[config.mk]
export PLATFORM = asap7
export DESIGN_NAME = instr_fetch_flat
export DESIGN_NICKNAME = d
export VERILOG_FILES = /design/src/rtl/cpu_pkg.sv /design/src/rtl/instr_fetch_if.sv /design/src/rtl/pc_unit.sv /design/src/rtl/instr_fetch.sv /design/src/flat_wrapper.sv
export SDC_FILE = /design/constraint.sdc
export NUM_CORES = 1
export LEC_CHECK = 0
export BUFFER_PORTS_ARGS = -buffer_cell BUFx4_ASAP7_75t_R
export CAP_MARGIN = 15
export CORE_MARGIN = 2
export CORE_UTILIZATION = 25
export CORNER = BC
export CTS_BUF_LIST = BUFx4_ASAP7_75t_R
export CTS_CLUSTER_DIAMETER = 10
export DETAILED_ROUTE_END_ITERATION = 10
export PLACE_DENSITY = 0.56
export SYNTH_ARGS = -nofsm -noshare
export SYNTH_HDL_FRONTEND = slang
export SYNTH_HIERARCHICAL = 1
export SYNTH_MINIMUM_KEEP_SIZE = 0
export SYNTH_SLANG_ARGS = --single-unit
[constraint.sdc]
# times in ps, capacitances in fF
create_clock -name CLK -period 300 [get_ports CLK]
set_input_delay 0 -clock CLK [delete_from_list [all_inputs] [get_ports CLK]]
set_output_delay 0 -clock CLK [all_outputs]
set_load 3 [all_outputs]
[src/rtl/cpu_pkg.sv]
// Shared CPU definitions: fetch FSM encoding, instruction field layout,
// opcode/funct constants and the PC next-value select codes used between
// instr_fetch and pc_unit.
package cpu_pkg;

  typedef enum logic [1:0] {
    IDLE   = 2'd0,
    RUN    = 2'd1,
    HALTED = 2'd2
  } fetch_state_t;

  localparam int INSTR_W = 9;

  // Instruction fields: [8:6] opcode, [5:3] funct, [2:0] operand
  localparam int OPC_MSB = 8;
  localparam int OPC_LSB = 6;
  localparam int FN_MSB  = 5;
  localparam int FN_LSB  = 3;

  localparam logic [2:0] OP_LI   = 3'b000;
  localparam logic [2:0] OP_GRP1 = 3'b001;
  localparam logic [2:0] OP_GRP2 = 3'b010;
  localparam logic [2:0] OP_ADD  = 3'b011;
  localparam logic [2:0] OP_SUB  = 3'b100;
  localparam logic [2:0] OP_AND  = 3'b101;
  localparam logic [2:0] OP_OR   = 3'b110;
  localparam logic [2:0] OP_SLT  = 3'b111;

  localparam logic [2:0] FN_HALT = 3'b101;
  localparam logic [2:0] FN_BR   = 3'b000;
  localparam logic [2:0] FN_BEZ  = 3'b001;

  // Next-PC select
  localparam logic [1:0] PC_HOLD  = 2'd0;
  localparam logic [1:0] PC_INC   = 2'd1;
  localparam logic [1:0] PC_TGT   = 2'd2;
  localparam logic [1:0] PC_START = 2'd3;

endpackage

[src/rtl/instr_fetch_if.sv]
// Fetch-unit bus: host start/done, ROM address/data, decoded instruction
// fields and the decoder feedback (branch/halt) consumed by fetch.
//   master : instr_fetch side
//   slave  : host / ROM / decoder side
interface instr_fetch_if #(
  parameter int PC_W  = 10,
  parameter int CNT_W = 16
);
  logic                        Start;
  logic [PC_W-1:0]             StartAddr;
  logic [PC_W-1:0]             InstAddr;
  logic [cpu_pkg::INSTR_W-1:0] InstData;
  logic [cpu_pkg::INSTR_W-1:0] Instruction;
  logic [2:0]                  Opcode;
  logic [2:0]                  Funct;
  logic [2:0]                  Operand;
  logic                        InstValid;
  logic                        Branch;
  logic                        BranchCond;
  logic                        Halt;
  logic                        Zero;
  logic [PC_W-1:0]             BranchTarget;
  logic                        Done;
  logic [CNT_W-1:0]            CycleCount;

  modport master (
    input  Start, StartAddr, InstData, Branch, BranchCond, Halt, Zero, BranchTarget,
    output InstAddr, Instruction, Opcode, Funct, Operand, InstValid, Done, CycleCount
  );

  modport slave (
    output Start, StartAddr, InstData, Branch, BranchCond, Halt, Zero, BranchTarget,
    input  InstAddr, Instruction, Opcode, Funct, Operand, InstValid, Done, CycleCount
  );
endinterface

[src/rtl/pc_unit.sv]
// Program counter register and next-PC mux.
//   i_clk, i_rst_n : clock, synchronous active-low reset (PC -> 0)
//   i_sel          : PC_HOLD / PC_INC / PC_TGT / PC_START
//   i_start_addr   : load value for PC_START
//   i_target       : load value for PC_TGT
//   o_pc           : current PC (drives the ROM address directly)
module pc_unit
  import cpu_pkg::*;
#(
  parameter int PC_W = 10
) (
  input  logic            i_clk,
  input  logic            i_rst_n,
  input  logic [1:0]      i_sel,
  input  logic [PC_W-1:0] i_start_addr,
  input  logic [PC_W-1:0] i_target,
  output logic [PC_W-1:0] o_pc
);

  logic [PC_W-1:0] r_pc;
  logic [PC_W-1:0] w_pc_nxt;

  always_comb begin
    w_pc_nxt = r_pc;
    case (i_sel)
      PC_INC:   w_pc_nxt = r_pc + PC_W'(1);  // wraps naturally at all-ones
      PC_TGT:   w_pc_nxt = i_target;
      PC_START: w_pc_nxt = i_start_addr;
      default:  w_pc_nxt = r_pc;
    endcase
  end

  always_ff @(posedge i_clk) begin
    if (!i_rst_n) r_pc <= '0;
    else          r_pc <= w_pc_nxt;
  end

  assign o_pc = r_pc;

endmodule

[src/rtl/instr_fetch.sv]
// Instruction fetch unit: owns the PC (via pc_unit), issues ROM addresses,
// presents the fetched instruction and its fields with a valid flag, and
// redirects/stops fetch on decoder Branch/Halt. Start/Done host handshake
// plus a saturating RUN-cycle counter.
//   CLK, Reset_n : clock, synchronous active-low reset
//   fif          : instr_fetch_if master modport (host, ROM, decoder signals)
module instr_fetch
  import cpu_pkg::*;
#(
  parameter int PC_W  = 10,
  parameter int CNT_W = 16
) (
  input logic           CLK,
  input logic           Reset_n,
  instr_fetch_if.master fif
);

  localparam logic [1:0] ST_IDLE   = IDLE;
  localparam logic [1:0] ST_RUN    = RUN;
  localparam logic [1:0] ST_HALTED = HALTED;

  logic [1:0]       r_state;
  logic             r_pend;   // address issued last cycle and not squashed
  logic [CNT_W-1:0] r_cnt;

  logic             w_vld;
  logic             w_halt;
  logic             w_take;
  logic             w_start;
  logic [1:0]       w_sel;
  logic [PC_W-1:0]  w_pc;

  assign w_vld   = r_pend && (r_state == ST_RUN);
  // Decoder inputs only matter for a real instruction; halt wins over branch.
  assign w_halt  = w_vld && fif.Halt;
  assign w_take  = w_vld && !fif.Halt && fif.Branch && (!fif.BranchCond || fif.Zero);
  assign w_start = fif.Start && (r_state == ST_IDLE || r_state == ST_HALTED);

  always_comb begin
    w_sel = PC_HOLD;
    if (w_start)                 w_sel = PC_START;
    else if (r_state == ST_RUN) begin
      if (w_halt)                w_sel = PC_HOLD;
      else if (w_take)           w_sel = PC_TGT;
      else                       w_sel = PC_INC;
    end
  end

  pc_unit #(.PC_W(PC_W)) u_pc (
    .i_clk        (CLK),
    .i_rst_n      (Reset_n),
    .i_sel        (w_sel),
    .i_start_addr (fif.StartAddr),
    .i_target     (fif.BranchTarget),
    .o_pc         (w_pc)
  );

  always_ff @(posedge CLK) begin
    if (!Reset_n) begin
      r_state <= ST_IDLE;
      r_pend  <= 1'b0;
      r_cnt   <= '0;
    end else begin
      case (r_state)
        ST_IDLE, ST_HALTED: begin
          if (w_start) begin
            r_state <= ST_RUN;
            r_pend  <= 1'b0;
            r_cnt   <= '0;
          end
        end
        ST_RUN: begin
          if (r_cnt != {CNT_W{1'b1}}) r_cnt <= r_cnt + CNT_W'(1);
          if (w_halt) begin
            r_state <= ST_HALTED;
            r_pend  <= 1'b0;
          end else begin
            // A taken branch squashes the sequential fetch issued this cycle.
            r_pend  <= !w_take;
          end
        end
        default: begin
          r_state <= ST_IDLE;
          r_pend  <= 1'b0;
        end
      endcase
    end
  end

  assign fif.InstAddr    = w_pc;
  assign fif.Instruction = fif.InstData;
  assign fif.Opcode      = fif.InstData[OPC_MSB:OPC_LSB];
  assign fif.Funct       = fif.InstData[FN_MSB:FN_LSB];
  assign fif.Operand     = fif.InstData[2:0];
  assign fif.InstValid   = w_vld;
  assign fif.Done        = (r_state == ST_HALTED);
  assign fif.CycleCount  = r_cnt;

endmodule

[src/flat_wrapper.sv]
// flat-port wrapper written by rule: the top's interface ports become plain ports
module instr_fetch_flat import cpu_pkg::*;
#(
  parameter int PC_W  = 10,
  parameter int CNT_W = 16
)
  (CLK, Reset_n, fif_Start, fif_StartAddr, fif_InstData, fif_Branch, fif_BranchCond, fif_Halt, fif_Zero, fif_BranchTarget, fif_InstAddr, fif_Instruction, fif_Opcode, fif_Funct, fif_Operand, fif_InstValid, fif_Done, fif_CycleCount);
  instr_fetch_if #(.PC_W(PC_W), .CNT_W(CNT_W)) fif_i ();
  input logic CLK;
  input logic Reset_n;
  input wire logic [$bits(fif_i.Start)-1:0] fif_Start;
  input wire logic [$bits(fif_i.StartAddr)-1:0] fif_StartAddr;
  input wire logic [$bits(fif_i.InstData)-1:0] fif_InstData;
  input wire logic [$bits(fif_i.Branch)-1:0] fif_Branch;
  input wire logic [$bits(fif_i.BranchCond)-1:0] fif_BranchCond;
  input wire logic [$bits(fif_i.Halt)-1:0] fif_Halt;
  input wire logic [$bits(fif_i.Zero)-1:0] fif_Zero;
  input wire logic [$bits(fif_i.BranchTarget)-1:0] fif_BranchTarget;
  output wire logic [$bits(fif_i.InstAddr)-1:0] fif_InstAddr;
  output wire logic [$bits(fif_i.Instruction)-1:0] fif_Instruction;
  output wire logic [$bits(fif_i.Opcode)-1:0] fif_Opcode;
  output wire logic [$bits(fif_i.Funct)-1:0] fif_Funct;
  output wire logic [$bits(fif_i.Operand)-1:0] fif_Operand;
  output wire logic [$bits(fif_i.InstValid)-1:0] fif_InstValid;
  output wire logic [$bits(fif_i.Done)-1:0] fif_Done;
  output wire logic [$bits(fif_i.CycleCount)-1:0] fif_CycleCount;
  assign fif_i.Start = fif_Start;
  assign fif_i.StartAddr = fif_StartAddr;
  assign fif_i.InstData = fif_InstData;
  assign fif_i.Branch = fif_Branch;
  assign fif_i.BranchCond = fif_BranchCond;
  assign fif_i.Halt = fif_Halt;
  assign fif_i.Zero = fif_Zero;
  assign fif_i.BranchTarget = fif_BranchTarget;
  assign fif_InstAddr = fif_i.InstAddr;
  assign fif_Instruction = fif_i.Instruction;
  assign fif_Opcode = fif_i.Opcode;
  assign fif_Funct = fif_i.Funct;
  assign fif_Operand = fif_i.Operand;
  assign fif_InstValid = fif_i.InstValid;
  assign fif_Done = fif_i.Done;
  assign fif_CycleCount = fif_i.CycleCount;
  instr_fetch #(.PC_W(PC_W), .CNT_W(CNT_W)) u_core (.CLK(CLK), .Reset_n(Reset_n), .fif(fif_i));
endmodule
Yosys cells after proc, flatten, opt, wreduce, memory -nomap -nowiden
Cells that the tools add are included.
Widths: inputs -> output; s select.
- word-level logic and storage cells: 46
- output and inout bits: 46
- bits of input ports: 36
- flip-flop bits (word level): 29
- add/subtract/negate cells: 2
- mux-type cells: 14
- equality and inequality tests: 9
- reduce and logical (&&, ||, !) cells: 17
- operators with widths (kind ; count):
    $mux 16 ; 2
    $pmux 16 s2 ; 1
    $pmux 10 s3 ; 1
    $add 16x1->16 const B ; 1
    $ne 16x16->1 const B ; 1
    $mux 2 ; 6
    $add 10x1->10 const B ; 1
    $eq 2x2->1 const B ; 3
    $logic_and 1x1->1 ; 6
    $eq 2x1->1 const B ; 2
    $ne 2x1->1 const B ; 2
    $pmux 2 s2 ; 1
    $logic_not 1->1 ; 3
    $reduce_and 3->1 ; 1
    $reduce_bool 3->1 ; 1
    $logic_not 2->1 ; 1
    $logic_or 1x1->1 ; 2
    $mux 1 ; 2
    $ne 2x2->1 const B ; 1
    $pmux 1 s2 ; 1
    $reduce_and 2->1 ; 1
    $reduce_bool 2->1 ; 1
    $reduce_or 2->1 ; 1

Logic depth before layout (Yosys ltp)
- depth in word-level cells: 11
- gate-level depth with buffers: 10
- mapped depth without buffers: 9

Modules after synthesis
Netlist, hierarchy kept.
- by module, submodules not included (module ; area an instance (um2) ; times used ; cells each):
    instr_fetch ; 18.312 ; 1 ; 165
    pc_unit ; 11.810 ; 1 ; 99

Worst setup path after synthesis
No wires, ideal clock.
- path kind: reg-to-reg
- from: reg u_core.r_state[0]
- to: reg u_core.u_pc.r_pc[4] (netlist: u_core/u_pc/o_pc[4])
- required time: 289.9 ps
- stages on the path, launching flop included: 9
- arrival time: 225.4 ps
- path slack: 64.5 ps
- path through: DFFHQNx1 -> INVx1 -> AND3x1 -> AO32x1 -> BUFx3 -> INVx2 -> BUFx2 -> AO221x1 -> OA211x2
- longest elaborated chain between the ends: 11
- elaborated cells between the ends (all ways): 19
- classes of those cells: 5 x eq/ne; 5 x mux; 9 x reduce/logical
- RTL lines (element ; RTL line ; source):
    from (decl) ; instr_fetch.sv:22 ; logic [1:0] r_state;
    from (signal assigned) ; instr_fetch.sv:60 ; r_state <= ST_IDLE;
    from (signal assigned) ; instr_fetch.sv:67 ; r_state <= ST_RUN;
    from (signal assigned) ; instr_fetch.sv:75 ; r_state <= ST_HALTED;
    $eq 2x1->1 (*) ; instr_fetch.sv:33 ; assign w_vld = r_pend && (r_state == ST_RUN);
    $logic_and 1x1->1 (*) ; instr_fetch.sv:33 ;
    named net fif_InstValid ; flat_wrapper.sv:24 ; output wire logic [$bits(fif_i.InstValid)-1:0] fif_InstValid;
    $logic_and 1x1->1 (3 in a row) ; instr_fetch.sv:36 ; assign w_take = w_vld && !fif.Halt && fif.Branch && (!fif.BranchCond || fif.Zero);
    $mux 2 ; instr_fetch.sv:44 ; else if (w_take) w_sel = PC_TGT;
    $mux 2 (*) ; instr_fetch.sv:43 ; if (w_halt) w_sel = PC_HOLD;
    $mux 2 (*) ; instr_fetch.sv:42 ; else if (r_state == ST_RUN) begin
    $mux 2 (*) ; instr_fetch.sv:41 ; if (w_start) w_sel = PC_START;
    named net u_core.w_sel[1] ; instr_fetch.sv:30 ; logic [1:0] w_sel;
    $eq 2x2->1 or $eq 2x1->1 (tied branches) ; pc_unit.sv:25 ; case (i_sel)
    $pmux 10 s3 or $reduce_bool 3->1 (tied branches) ; -- ;
    to (signal assigned) ; pc_unit.sv:35 ; else r_pc <= w_pc_nxt;
    to (decl) ; pc_unit.sv:20 ; logic [PC_W-1:0] r_pc;
The timed path passes the listed nets; every way through them passes the cells marked *.
A chain may end at the register's enable or synchronous reset.

Final worst setup path
- from: reg u_core.r_state[0]
- to: reg u_core.u_pc.r_pc[9] (netlist: u_core/u_pc/o_pc[9])
- longest elaborated chain between the ends: 11
- elaborated cells between the ends (all ways): 19
- classes of those cells: 5 x eq/ne; 5 x mux; 9 x reduce/logical
- RTL lines (element ; RTL line):
    $eq 2x1->1 ; instr_fetch.sv:33, instr_fetch.sv:42
    $logic_and 1x1->1 ; instr_fetch.sv:33
    $logic_and 1x1->1 (3 in a row) ; instr_fetch.sv:36
    $mux 2 ; instr_fetch.sv:44
    $mux 2 ; instr_fetch.sv:43
    $mux 2 ; instr_fetch.sv:42
    $mux 2 (*) ; instr_fetch.sv:41
    named net u_core.w_sel[0] ; instr_fetch.sv:30
    $eq 2x2->1 or $eq 2x1->1 (tied branches) ; pc_unit.sv:25
    $pmux 10 s3 or $reduce_bool 3->1 (tied branches) ; --
Marks and branches as above.

==> flow_summary.toml <==
[run_status]
status = "completed"

[sta]
fmaxAchievable_mhz = 4240
setup_ws_ps = 64.2
period_share_pct = 78.6
timing.final.crit_period_ps = 236
maxSlewHeadroom_pct = 78.3
setup_viol = 0
hold_violations = 0
rsz0062_at_grt = "false"
slew_viol_final = 0
clock_skew_ps = 2.43
worst_pin_slew_ps = 69.4
timing.setup.tns_ps = 0

[critical_path]
cp_top_family = "simple AND/OR/NAND/NOR gates"
arrival_ps = 269
required_ps = 333
crit_chain = "INVx1, NAND2x1, NOR2x1, OR2x2, INVx1, OA21x2, OA31x2, AND3x1"
rr_startpoint = "u_core/r_state[0]"
rrSetupSlack_ps = 64
critPathMaxStageDelay_ps = 40
critPathKind = "reg2reg"
crit_buf_inv = 2
crit_slowest_cell = "DFFHQNx1"
crit_fanout = 13
reg2regPathDepth = 8
r2r-end = "u_core/u_pc/o_pc[9]"
start_kind = "flip-flop"
crit_top_cell = "INVx1"
critPathCaptureType = "flip-flop"

[die]
die_w_um = 15.0
start_util_pct = 25.6
fp.dieArea_um2 = 224
core_area_um2 = 118
rows = 40
io-pin-count = 82
die_h_um = 15.0

[detailed_routing]
dr.pass1.iters = 4
ant_nets = 0
wl_per_cell_um = 1.98
vias = 2508
drt_iter0_markers = 73
wl_m3_um = 338
viasPerCell = 6.40
wl_m2_um = 322
drc = 0
m4_length_um = 90
wirelength_um = 775

[power]
total_power_w = 0.000392
ir_worst_vdd_mv = 3.20
power_leakage_nw = 23.3
power_density_nw_per_um2 = 10400

[global_routing]
grt_pass1_vias = 2286
grt.overflow.total = 0
grtUsageTotal_pct = 4.01
grt_max_degree = 31
grt_pass1_wl_mm = 1.19

[final_layout]
nets = 348
mostFrequentLayoutCells = "BUFx4 (60), INVx1 (40), DFFHQNx1 (29)"
area_growth_pct = 24.7
drive_gt1_share_pct = 45.5
fillers = 601
stdcell_count = 392
layout_commonest_cell = "BUFx4"
diodes = 0

[clock_network]
clk_pin_slew_ps = 14
post_cts_resized = 0
ctsLongestPathBuffers = 2
cts_buffers = 5
cts_max_level = 2
cts.sinks = 29
clk_latency_ps = 40
cts_tree = "built"
cts-root-buf = "BUFx4"

[synth]
syn_area_per_cell_um2 = 0.114
ys_warn_count = 34
synth_xor_area_share_pct = 1.06
synth-compound-area-share_pct = 30.7
netlist_area_um2 = 30.1
yosys.area_share.simple_pct = 26.5
ys_top_cells_by_area = "DFFHQNx1 (28%), OA21x2 (7.8%), BUFx2 (6.1%)"
synth_comb_area_leader = "compound AO/OA/AOI/OAI gates"
yosysSeqAreaShare_pct = 28.1
synth_top_area_share_pct = 28.1
ys_types = 34
yosys.area.top_type = "DFFHQNx1"
syn_nets = 300
yosys.area_share.adder_pct = 0
syn_inst = 264
yosys_register_bits = 29

[min_path]
whs_endpoint = "fif_Opcode[1]"
hold_path_depth = 0
hold_class = "in2out"
hp-start = "fif_InstData[7]"

[run]
drv_cap = 0

[place]
port_buffers = 54
pre_cts_slack_ps = 59.5
hpwl_um = 611
routabilityCongestion = 0.505
dp_cells = 372
==> timing repair <==
item	4_1_cts	5_1_grt
hold endpoints to repair	14	0
hold buffers	13	0
setup buffers	0	0
setup endpoints to repair	0	0
==> worst max-delay path by stage <==
| stage | endpoint | from | slack (ps) | depth (start not counted) |
|---|---|---|---|---|
| 6_report | u_core/u_pc/o_pc[9] | u_core/r_state[0] | 64 | 8 |
| 3_3_place_gp | u_core/u_pc/o_pc[9] | u_core/r_state[0] | 63 | 8 |
| 5_1_grt | u_core/u_pc/o_pc[5] | u_core/r_state[0] | 52 | 9 |
| 2_1_floorplan | u_core/u_pc/o_pc[4] | u_core/r_state[0] | 65 | 8 |
| 4_1_cts | u_core/u_pc/o_pc[9] | u_core/r_state[0] | 64 | 8 |
| 3_5_place_dp | u_core/u_pc/o_pc[9] | u_core/r_state[0] | 59 | 8 |
==> flip-flops by register name, indices dropped and copies added, names as in the netlist <==
signal,flops
u_core/fif.CycleCount,16
u_core/u_pc/o_pc,10
u_core/r_state,2
u_core/r_pend,1
==> metrics by stage <==
step                hold WS [ps]  area, um^2  utilization, %
finish                    0.0906        37.6            31.9
global placement          0.0894        35.9            30.5
floorplan                   2.95        30.1               -
global route               0.101        37.6            31.9
CTS                       0.0894        37.6            31.9
detailed placement        0.0894        35.9            30.5
==> synth_stat cells, drive strengths merged <==
library cell,number
AND2,16
AND3,14
AND4,2
AND5,3
AO21,15
AO22,1
AO221,7
AO32,5
AOI21,4
AOI22,1
AOI221,2
BUF,29
DFFHQN,29
INV,41
NAND2,8
NOR2,9
NOR3,1
OA21,23
OA211,10
OA31,5
OAI21,5
OR2,4
OR3,16
OR4,9
OR5,3
XNOR2,2
==> report_power, final <==
group          internal, W  switching (W)
sequential        0.000158      0.0000105
combinational    0.0000655      0.0000563
clock            0.0000488      0.0000525
total             0.000273       0.000119
==> area by class of cell <==
class	instances	area, um^2	area share, %
flip-flops and latches	29	8.46	22.5
clock buffers	6	0.612	1.63
repair buffers	70	6.72	17.9
inverters	41	1.81	4.81
multi-input cells	165	17.6	46.8
well taps	80	2.33	6.21
clock inverters	1	0.0583	0.155
==> logic make-up after synthesis <==
family / count (synthesis)
AND/OR/NAND/NOR: 85
AO/OA/AOI/OAI: 78
buffers and inverters: 70
flip-flops: 29
XOR/XNOR: 2
==> layer usage <==
metal | up-vias | GRT usage (%) | share of wire [%]
M7 | - | 0 | 0
M6 | 0 | 0.0267 | 0
M5 | 3 | 0.956 | 3.0
M4 | 43 | 2.54 | 12
M3 | 156 | 7.11 | 44
M2 | 1296 | 9.10 | 42
M1 | 1010 | - | -
==> worst reg2reg max path, delay by kind of cell, from the launching register on <==
family | cells | stage delay [ps]
buffers and inverters | 2 | 59
AO/OA/AOI/OAI | 2 | 47
flip-flops | 1 | 40
AND/OR/NAND/NOR | 4 | 84
(Power assumes the default switching activity.)
